**config.mk**
```make
export PLATFORM = asap7
export DESIGN_NAME = freelist_recovery_ctrl
export DESIGN_NICKNAME = d
export VERILOG_FILES = /design/src/rtl/freelist_recovery_ctrl_pkg.sv /design/src/rtl/freelist_recovery_ctrl_ptr.sv /design/src/rtl/freelist_recovery_ctrl.sv
export SDC_FILE = /design/constraint.sdc
export NUM_CORES = 1
export LEC_CHECK = 0
export ABC_AREA = 1
export BUFFER_PORTS_ARGS = -buffer_cell BUFx2_ASAP7_75t_R
export CAP_MARGIN = 20
export CORE_MARGIN = 1
export CORE_UTILIZATION = 47
export CORNER = TC
export DETAILED_ROUTE_END_ITERATION = 16
export PLACE_DENSITY_LB_ADDON = 0.05
export SLEW_MARGIN = 20
export SYNTH_ARGS = -nofsm -noshare
export SYNTH_HDL_FRONTEND = slang
export SYNTH_SLANG_ARGS = --single-unit
```
**constraint.sdc**
```tcl
# times in ps, capacitances in fF
create_clock -name clock -period 486 [get_ports clock]
set_clock_uncertainty 5 [all_clocks]
set_input_delay 0 -clock clock [delete_from_list [all_inputs] [get_ports clock]]
set_output_delay 0 -clock clock [all_outputs]
set_load 3 [all_outputs]
```
**src/rtl/freelist_recovery_ctrl_pkg.sv**
```systemverilog
// Shared system definitions for the free-list recovery walker.
// Sizing comes from the FLRC_* macros, which can be overridden on the command line.
`ifndef FLRC_N_WAY
`define FLRC_N_WAY 2
`endif
`ifndef FLRC_N_ROB
`define FLRC_N_ROB 8
`endif
`ifndef FLRC_CDB_BITS
`define FLRC_CDB_BITS 6
`endif
`ifndef FLRC_ZERO_REG_PR
`define FLRC_ZERO_REG_PR 0
`endif

package freelist_recovery_ctrl_pkg;

  localparam int N_WAY       = `FLRC_N_WAY;
  localparam int N_ROB       = `FLRC_N_ROB;
  localparam int CDB_BITS    = `FLRC_CDB_BITS;
  localparam int ZERO_REG_PR = `FLRC_ZERO_REG_PR;

  localparam int IDX_W = $clog2(N_ROB);
  localparam int REM_W = IDX_W + 1;

  typedef logic [IDX_W-1:0]    rob_idx_t;
  typedef logic [REM_W-1:0]    rem_t;
  typedef logic [CDB_BITS-1:0] phys_tag_t;

  typedef enum logic [1:0] {
    REC_IDLE = 2'd0,
    REC_WALK = 2'd1,
    REC_DONE = 2'd2
  } rec_state_t;

  // (a - b) mod N_ROB, valid for any ROB depth, not only powers of two
  function automatic rob_idx_t rob_wrap_sub(input rob_idx_t a, input rem_t b);
    int t;
    t = (int'(a) + N_ROB - (int'(b) % N_ROB)) % N_ROB;
    return rob_idx_t'(t);
  endfunction

endpackage

```
**src/rtl/freelist_recovery_ctrl_ptr.sv**
```systemverilog
// rob_walk_ptr: walk pointer, stop index and the entries still to be released.
// next_remaining is the span after this cycle's load/step/stop update.
module rob_walk_ptr
  import freelist_recovery_ctrl_pkg::*;
(
  input  logic     clock,
  input  logic     reset,
  input  logic     load,
  input  logic     set_stop,
  input  logic     step_en,
  input  rob_idx_t load_ptr,
  input  rob_idx_t load_stop,
  output rob_idx_t ptr,
  output rem_t     remaining,
  output rem_t     next_remaining
);

  rob_idx_t stop;
  rob_idx_t ptr_next;
  rob_idx_t stop_next;
  rem_t     step;

  function automatic rem_t span(input rob_idx_t p, input rob_idx_t s);
    return rem_t'(rob_wrap_sub(rob_wrap_sub(p, rem_t'(s)), rem_t'(1)));
  endfunction

  assign remaining = span(ptr, stop);
  assign step      = (remaining > rem_t'(N_WAY)) ? rem_t'(N_WAY) : remaining;

  // A squash while walking only moves the stop; the pointer keeps stepping
  always_comb begin
    ptr_next  = ptr;
    stop_next = stop;
    if (load) begin
      ptr_next  = load_ptr;
      stop_next = load_stop;
    end else begin
      if (step_en) ptr_next = rob_wrap_sub(ptr, step);
      if (set_stop) stop_next = load_stop;
    end
  end

  assign next_remaining = span(ptr_next, stop_next);

  always_ff @(posedge clock or negedge reset) begin
    if (!reset) begin
      ptr  <= '0;
      stop <= '0;
    end else begin
      ptr  <= ptr_next;
      stop <= stop_next;
    end
  end

endmodule

```
**src/rtl/freelist_recovery_ctrl.sv**
```systemverilog
// Free-list recovery controller: walks squashed ROB entries youngest-first and returns their T tags.
// Optional FLRC_PERF_EN adds saturating walk-entry and walk-cycle counters.
module freelist_recovery_ctrl
  import freelist_recovery_ctrl_pkg::*;
(
  input  logic                            clock,
  input  logic                            reset,
  input  logic                            squash_valid,
  input  logic [IDX_W-1:0]                squash_idx,
  input  logic [IDX_W-1:0]                tail_idx,
  output logic [N_WAY-1:0][IDX_W-1:0]     rob_rd_idx,
  input  logic [N_WAY-1:0][CDB_BITS-1:0]  rob_rd_t,
  output logic [N_WAY-1:0]                free_valid,
  output logic [N_WAY-1:0][CDB_BITS-1:0]  free_tag,
  input  logic                            free_ready,
  output logic                            dispatch_stall,
  output logic                            busy,
  output logic                            rec_done,
  output logic [15:0]                     rec_count,
  output logic [15:0]                     rec_cycles
);

  rec_state_t state;
  rec_state_t state_next;
  rob_idx_t   ptr;
  rem_t       remaining;
  rem_t       next_remaining;
  logic       load;
  logic       set_stop;
  logic       step_en;

  assign load     = squash_valid && ((state == REC_IDLE) || (state == REC_DONE));
  assign set_stop = squash_valid && (state == REC_WALK);
  assign step_en  = free_ready && (state == REC_WALK);

  rob_walk_ptr u_walk_ptr (
    .clock          (clock),
    .reset          (reset),
    .load           (load),
    .set_stop       (set_stop),
    .step_en        (step_en),
    .load_ptr       (tail_idx),
    .load_stop      (squash_idx),
    .ptr            (ptr),
    .remaining      (remaining),
    .next_remaining (next_remaining)
  );

  always_ff @(posedge clock or negedge reset) begin
    if (!reset) state <= REC_IDLE;
    else        state <= state_next;
  end

  // A squash arriving in DONE restarts the walk and swallows the completion pulse
  always_comb begin
    state_next     = state;
    busy           = 1'b0;
    dispatch_stall = 1'b0;
    rec_done       = 1'b0;
    case (state)
      REC_IDLE: begin
        dispatch_stall = squash_valid;
        if (squash_valid)
          state_next = (next_remaining != '0) ? REC_WALK : REC_DONE;
      end
      REC_WALK: begin
        busy           = 1'b1;
        dispatch_stall = 1'b1;
        if (next_remaining == '0) state_next = REC_DONE;
      end
      REC_DONE: begin
        busy           = 1'b1;
        dispatch_stall = 1'b1;
        if (squash_valid) begin
          state_next = (next_remaining != '0) ? REC_WALK : REC_DONE;
        end else begin
          rec_done   = 1'b1;
          state_next = REC_IDLE;
        end
      end
      default: state_next = REC_IDLE;
    endcase
  end

  always_comb begin
    rob_rd_idx = '0;
    free_valid = '0;
    free_tag   = '0;
    if (state == REC_WALK) begin
      for (int i = 0; i < N_WAY; i++) begin
        rob_rd_idx[i] = rob_wrap_sub(ptr, rem_t'(i + 1));
        free_tag[i]   = rob_rd_t[i];
        free_valid[i] = (rem_t'(i) < remaining) &&
                        (rob_rd_t[i] != phys_tag_t'(ZERO_REG_PR));
      end
    end
  end

`ifdef FLRC_PERF_EN
  logic [15:0] rec_count_q;
  logic [15:0] rec_cycles_q;

  always_ff @(posedge clock or negedge reset) begin
    if (!reset) begin
      rec_count_q  <= '0;
      rec_cycles_q <= '0;
    end else begin
      if (load && (state_next == REC_WALK) && (rec_count_q != 16'hFFFF))
        rec_count_q <= rec_count_q + 16'd1;
      if ((state == REC_WALK) && (rec_cycles_q != 16'hFFFF))
        rec_cycles_q <= rec_cycles_q + 16'd1;
    end
  end

  assign rec_count  = rec_count_q;
  assign rec_cycles = rec_cycles_q;
`else
  assign rec_count  = '0;
  assign rec_cycles = '0;
`endif

endmodule

```
=== After elaboration in Yosys (flattened, before gate mapping) ===
Index checks and enable logic that the tools add are counted.

* ROM bits: 0
* Bits of input ports: 22
* Latch bits: 0
* Memories: 0
* Memory bits (writable): 0
* Word-level logic and storage cells: 51
* Output and inout bits: 55
* Bits in registers: 8

* Eq/ne operators: 4
* Bitwise gates (word level): 0
* Magnitude comparators: 3
* Div/mod/pow operators: 0
* $add $sub $neg: 11
* Shifts and indexed selects: 0
* Multiply operators: 0
* Reduce and logical (&&, ||, !) cells: 13
* Multiplexer cells: 17

{| class="wikitable"
|+ Operators by type and width
! cell !! count
|-
| $mux W3 || 5
|-
| $add A3 B1 Y3 const B || 4
|-
| $mux W12 || 1
|-
| $reduce_bool A6 Y1 || 2
|-
| $mux W2 || 5
|-
| $sub A3 B2 Y3 const B || 3
|-
| $sub A3 B3 Y3 || 3
|-
| $lt A1 B3 Y1 const A || 2
|-
| $mux W6 || 1
|-
| $pmux W2 S3 || 1
|-
| $logic_and A1 B1 Y1 || 5
|-
| $logic_not A4 Y1 || 1
|-
| $ne A2 B2 Y1 const B || 2
|-
| $reduce_bool A4 Y1 || 1
|-
| $gt A3 B2 Y1 const B || 1
|-
| $mux W1 || 3
|-
| $sub A3 B3 Y3 const B || 1
|-
| $eq A2 B1 Y1 const B || 1
|-
| $eq A2 B2 Y1 const B || 1
|-
| $logic_not A2 Y1 || 1
|-
| $pmux W1 S2 || 1
|-
| $reduce_and A2 Y1 || 1
|-
| $reduce_or A2 Y1 || 1
|-
| $logic_or A1 B1 Y1 || 1
|}

=== Logic depth before layout (Yosys ltp) ===
* Depth after elaboration: 17
* Mapped depth: 16
* Depth with buffers taken out: 16

=== Hierarchy ===
A second synthesis with hierarchy kept.

* Cell total of the unflattened synthesis: 181
* Area, all modules: 18.633 um2

{| class="wikitable"
|+ By module, submodules not included
! module !! area each (um2) !! cells an instance !! sequential area each (um2) !! times used
|-
| rob_walk_ptr || 9.783 || 81 || 2.274 || 1
|-
| freelist_recovery_ctrl || 8.850 || 100 || 0.758 || 1
|}

=== Worst setup path before layout ===
Ideal clock, no wire load.

* Path kind: register to register
* From: register u_walk_ptr.stop[0]
* To: register state[0]
* Data required time: 456.3 ps
* Cell stages (with the launch flop): 14
* Path buffers: 0
* Library setup time: 24.7 ps
* Period minus slack after synthesis: 431.5 ps
* Path slack: 54.5 ps
* Arrival: 401.8 ps
* Path through: DFFASRHQNx1 INVx1 NOR2x1 FAx1 INVx1 AOI21x1 XOR2x2 OAI21x1 NOR2x1 OAI21x1 AOI21x1 NOR2x1 XOR2x1 AOI21x1

* Longest elaborated chain between the ends: 16
* Elaborated cells between the ends (all ways): 22
* Those cells by class: add/sub: 8; order compare: 1; eq/ne: 1; mux: 9; reduce/logical: 3

{| class="wikitable"
|+ RTL lines
! element !! line !! RTL
|-
| from (decl) || freelist_recovery_ctrl_ptr.sv:18 || <nowiki>rob_idx_t stop;</nowiki>
|-
| from (signal assigned) || freelist_recovery_ctrl_ptr.sv:51 || <nowiki>stop <= stop_next;</nowiki>
|-
| $sub A3 B3 Y3 || freelist_recovery_ctrl_pkg.sv:39 || <nowiki>t = (int'(a) + N_ROB - (int'(b) % N_ROB)) % N_ROB;</nowiki>
|-
| $add A3 B1 Y3 || freelist_recovery_ctrl_pkg.sv:39 ||
|-
| $sub A3 B2 Y3 || freelist_recovery_ctrl_pkg.sv:39 ||
|-
| $gt A3 B2 Y1 || freelist_recovery_ctrl_ptr.sv:28 || <nowiki>assign step = (remaining > rem_t'(N_WAY)) ? rem_t'(N_WAY) : remaining;</nowiki>
|-
| $mux W3 || freelist_recovery_ctrl_ptr.sv:28 ||
|-
| $sub A3 B3 Y3 || freelist_recovery_ctrl_pkg.sv:39 ||
|-
| $mux W3 || freelist_recovery_ctrl_ptr.sv:38 || <nowiki>if (step_en) ptr_next = rob_wrap_sub(ptr, step);</nowiki>
|-
| $mux W3 || freelist_recovery_ctrl_ptr.sv:34 || <nowiki>if (load) begin</nowiki>
|-
| $add A3 B1 Y3 || freelist_recovery_ctrl_pkg.sv:39 ||
|-
| $sub A3 B3 Y3 (*) || freelist_recovery_ctrl_pkg.sv:39 ||
|-
| $add A3 B1 Y3 (*) || freelist_recovery_ctrl_pkg.sv:39 ||
|-
| $sub A3 B2 Y3 (*) || freelist_recovery_ctrl_pkg.sv:39 ||
|-
| $reduce_bool A4 Y1 || freelist_recovery_ctrl.sv:64, freelist_recovery_ctrl.sv:75 ||
|-
| $mux W2 || freelist_recovery_ctrl.sv:64, freelist_recovery_ctrl.sv:75 ||
|-
| $mux W2 (on tied branches) || freelist_recovery_ctrl.sv:74, freelist_recovery_ctrl.sv:63 ||
|-
| $pmux W2 S3 || freelist_recovery_ctrl.sv:60 || <nowiki>case (state)</nowiki>
|-
| to (signal assigned) || freelist_recovery_ctrl.sv:51 || <nowiki>else state <= state_next;</nowiki>
|-
| to (decl) || freelist_recovery_ctrl.sv:23 || <nowiki>rec_state_t state;</nowiki>
|}

Mark *: on every way between the ends. The rest lies on a longest branch, timed or not. The select of a mux whose other input is x is not followed.
A chain may end at the register's enable or synchronous reset.

=== Worst setup path in the final report ===
Ends and elaborated chain as after synthesis.

==> reports/results.tsv <==
metric	value	unit
wl_m2	130	um
io_pins	77	
critPathMaxStageDelay	87	ps
cts_buffer_depth	2	
cap_violations	0	
cts_root_buf	BUFx2	
path_class	flop to flop	
dr_wl_m3	192	um
final_util	59.3	%
rrSetupSlack	29	ps
dp_hpwl	365	um
die_h	8.31	um
die_w	8.31	um
die_area	69.0	um2
synth_cell_types	30	
path_max_fanout	5	
start_util	48.1	%
cts_buffers	3	
final_max_slew_viol_count	0	
m4_length	42	um
grt_pass1_wl	648	um
grt-ovfl-total	0	
core	38.9	um2
p_total	368	uW
cts_max_level	1	
synthArstFlopShare	100	%
grt_pass1_vias	1474	
cp.required	502	ps
timing.final.crit_period	457	ps
crit_family	compound AO/OA/AOI/OAI gates	
syn-cell-area	18.7	um2
drive_above_1_share	33.5	%
grt_max_degree	17	
rows	23	
vias	1523	
tightest_slew	91.3	ps
cp_num_buf_inv	2	
ant_nets	0	
syn_inst	178	
post_cts_resize_count	0	
r2r-start	u_walk_ptr.stop[0]	
cts_tree	built	
clk_pin_slew	16	ps
drt_iter0_drc	15	
cp-start-kind	flop	
crit_path_end_kind	flop	
vias_per_cell	5.40	
synth.avg_cell_area	0.105	um2
cts.sinks	8	
gr-usage-all-layers	7.25	%
path_cells	INVx1 -> NOR2x1 -> FAx1 -> INVx1 -> AOI21x1 -> XOR2x2 -> OAI21x1 -> NOR2x1 -> OAI21x1 -> AOI21x1 -> NOR2x1 -> XOR2x1 -> AOI21x1	
min_period_over_period	94.0	%
fmax	2190	MHz
clk_latency	37	ps
fillers	248	
nNetsFinal	261	
slowest_stage	FAx1	
drc	0	
hold_viol	0	
hold_depth	4	
wl_per_cell	1.42	um
outcome	completed	
ys_warn_count	1	
antenna-diode-count	0	
seq_area_frac_synth	16.2	%
hold_start	tail_idx[1]	
p_leak	0.0147	uW
synth-seq-cells	8	
peakVddDrop	4.12	mV
crit_arrival	473	ps
top_layer	M5	
whs	1.69	ps
reg2reg_depth	13	
wirelength	401	um
worstHoldEndpoint	u_walk_ptr.ptr[1]	
dr.pass1.iters	2	
setup_tns	0	ps
gp_congestion	0.506	
synthToLayoutAreaGrowth	23.5	%
max_slew_margin	71.5	%
synth_ff_type	DFFASRHQNx1	
timing.rr.end	state[0]	
p_per_area	15900	nW/um2
rsz0062_at_grt	no	
setup_viol	0	
hold_path_class	input port to flop	
portBuffers	44	
cells in the mapped netlist, types with 2 or more instances:
cell type | instances | area share, %
AOI21x1 | 14 | 8.7
AO22x1 | 2 | 1.4
AND2x2 | 3 | 1.4
XOR2x1 | 2 | 1.9
NAND2x1 | 9 | 4.2
XOR2x2 | 3 | 2.6
OA21x2 | 3 | 1.6
NAND2x2 | 2 | 1.6
AO21x1 | 4 | 1.9
BUFx2 | 35 | 14
INVx1 | 21 | 4.9
OR3x1 | 2 | 0.94
NOR2x1 | 19 | 8.9
AND3x1 | 19 | 8.9
XNOR2x2 | 4 | 3.4
DFFASRHQNx1 | 8 | 16
OAI21x1 | 12 | 7.5
OA211x2 | 2 | 1.2
INVx2 | 3 | 0.94
report_power, final:
part	leakage, uW	internal [uW]	switching [uW]
Combinational	0.0131	127	186
Sequential	0.00137	29.4	13.4
Clock	0.000205	6.31	6.37
metrics by stage:
stage                     instances  instance area [um2]  setup slack [ps]
after detailed placement        272                 22.4              27.1
after global routing            282                 23.1              11.0
after CTS                       281                 23.0              29.3
after floorplan                 216                 20.4              54.5
final                           282                 23.1              29.0
after global placement          272                 22.4              36.4
area by class of cell:
cell class                      instances  area (um2)  area share, %
Clock buffer                            3       0.219          0.948
Inverter                               24        1.09           4.74
Multi-Input combinational cell        107        11.7           50.5
Sequential cell                         8        3.03           13.1
Tap cell                               46        1.34           5.81
Tie cell                               40        1.75           7.58
Timing Repair Buffer                   54        3.98           17.2
cells in the final DEF (no fill, tap or decap):
| cell | n |
|---|---|
| OR3x1 | 2 |
| TIEHIx1 | 8 |
| AO22x1 | 2 |
| NAND2x2 | 2 |
| TIELOx1 | 32 |
| BUFx3 | 3 |
| XNOR2x2 | 4 |
| NOR3x1 | 1 |
| XOR2x1 | 2 |
| NAND3x1 | 1 |
| INVx1 | 21 |
| DFFASRHQNx1 | 8 |
| OR5x1 | 1 |
| FAx1 | 1 |
| XOR2x2 | 3 |
| AO21x1 | 4 |
| INVx2 | 3 |
| OA211x2 | 2 |
| OR4x1 | 1 |
| OA21x2 | 3 |
| AND2x2 | 3 |
| MAJx2 | 1 |
| AND3x1 | 19 |
| OAI21x1 | 12 |
| NOR2x1 | 19 |
| NAND2x1 | 9 |
| NAND3x2 | 1 |
| AOI21x1 | 14 |
| BUFx2 | 54 |
layer usage:
metal,GRT usage [%],vias up
M5,4.16,0
M4,3.17,50
M6,0,0
M7,0,-
M3,14.4,110
M2,13.9,751
M1,-,612
flip-flops by register name, summed over array words and instances (netlist names):
name,cells
state,2
u_walk_ptr.stop,3
u_walk_ptr.ptr,3
tightest hold or removal path, cell delays in order:
cell     delay, ps
BUFx2           15
AND3x1          18
INVx1           11
OAI21x1         12
kinds of logic (layout without fill, tap and decap cells):
| family | count (synthesis) | in the layout | share of synthesized area [%] |
|---|---|---|---|
| buf+inv | 61 | 81 | 20.9 |
| compound gates | 37 | 37 | 22.4 |
| fa+ha+maj | 2 | 2 | 1.79 |
| simple gates | 59 | 59 | 30.3 |
| other cells | 2 | 40 | 0.468 |
| xor+xnor | 9 | 9 | 7.88 |
| flops | 8 | 8 | 16.2 |
how the worst max path moves through the flow:
stage / start / slack [ps] / to / depth (start not counted)
after floorplan: u_walk_ptr.stop[0] / 55 / state[0] / 13
after global placement: u_walk_ptr.stop[0] / 36 / state[0] / 13
after detailed placement: u_walk_ptr.stop[0] / 27 / state[0] / 13
after CTS: u_walk_ptr.stop[0] / 29 / state[0] / 13
after global routing: u_walk_ptr.stop[0] / 11 / state[0] / 13
final: u_walk_ptr.stop[0] / 29 / state[0] / 13
repair_timing:
item	CTS	global route
setup buffers	0	0
hold buffers	6	1
hold endpoints to repair	11	2
Note: power is estimated with default switching activity, not from simulation.
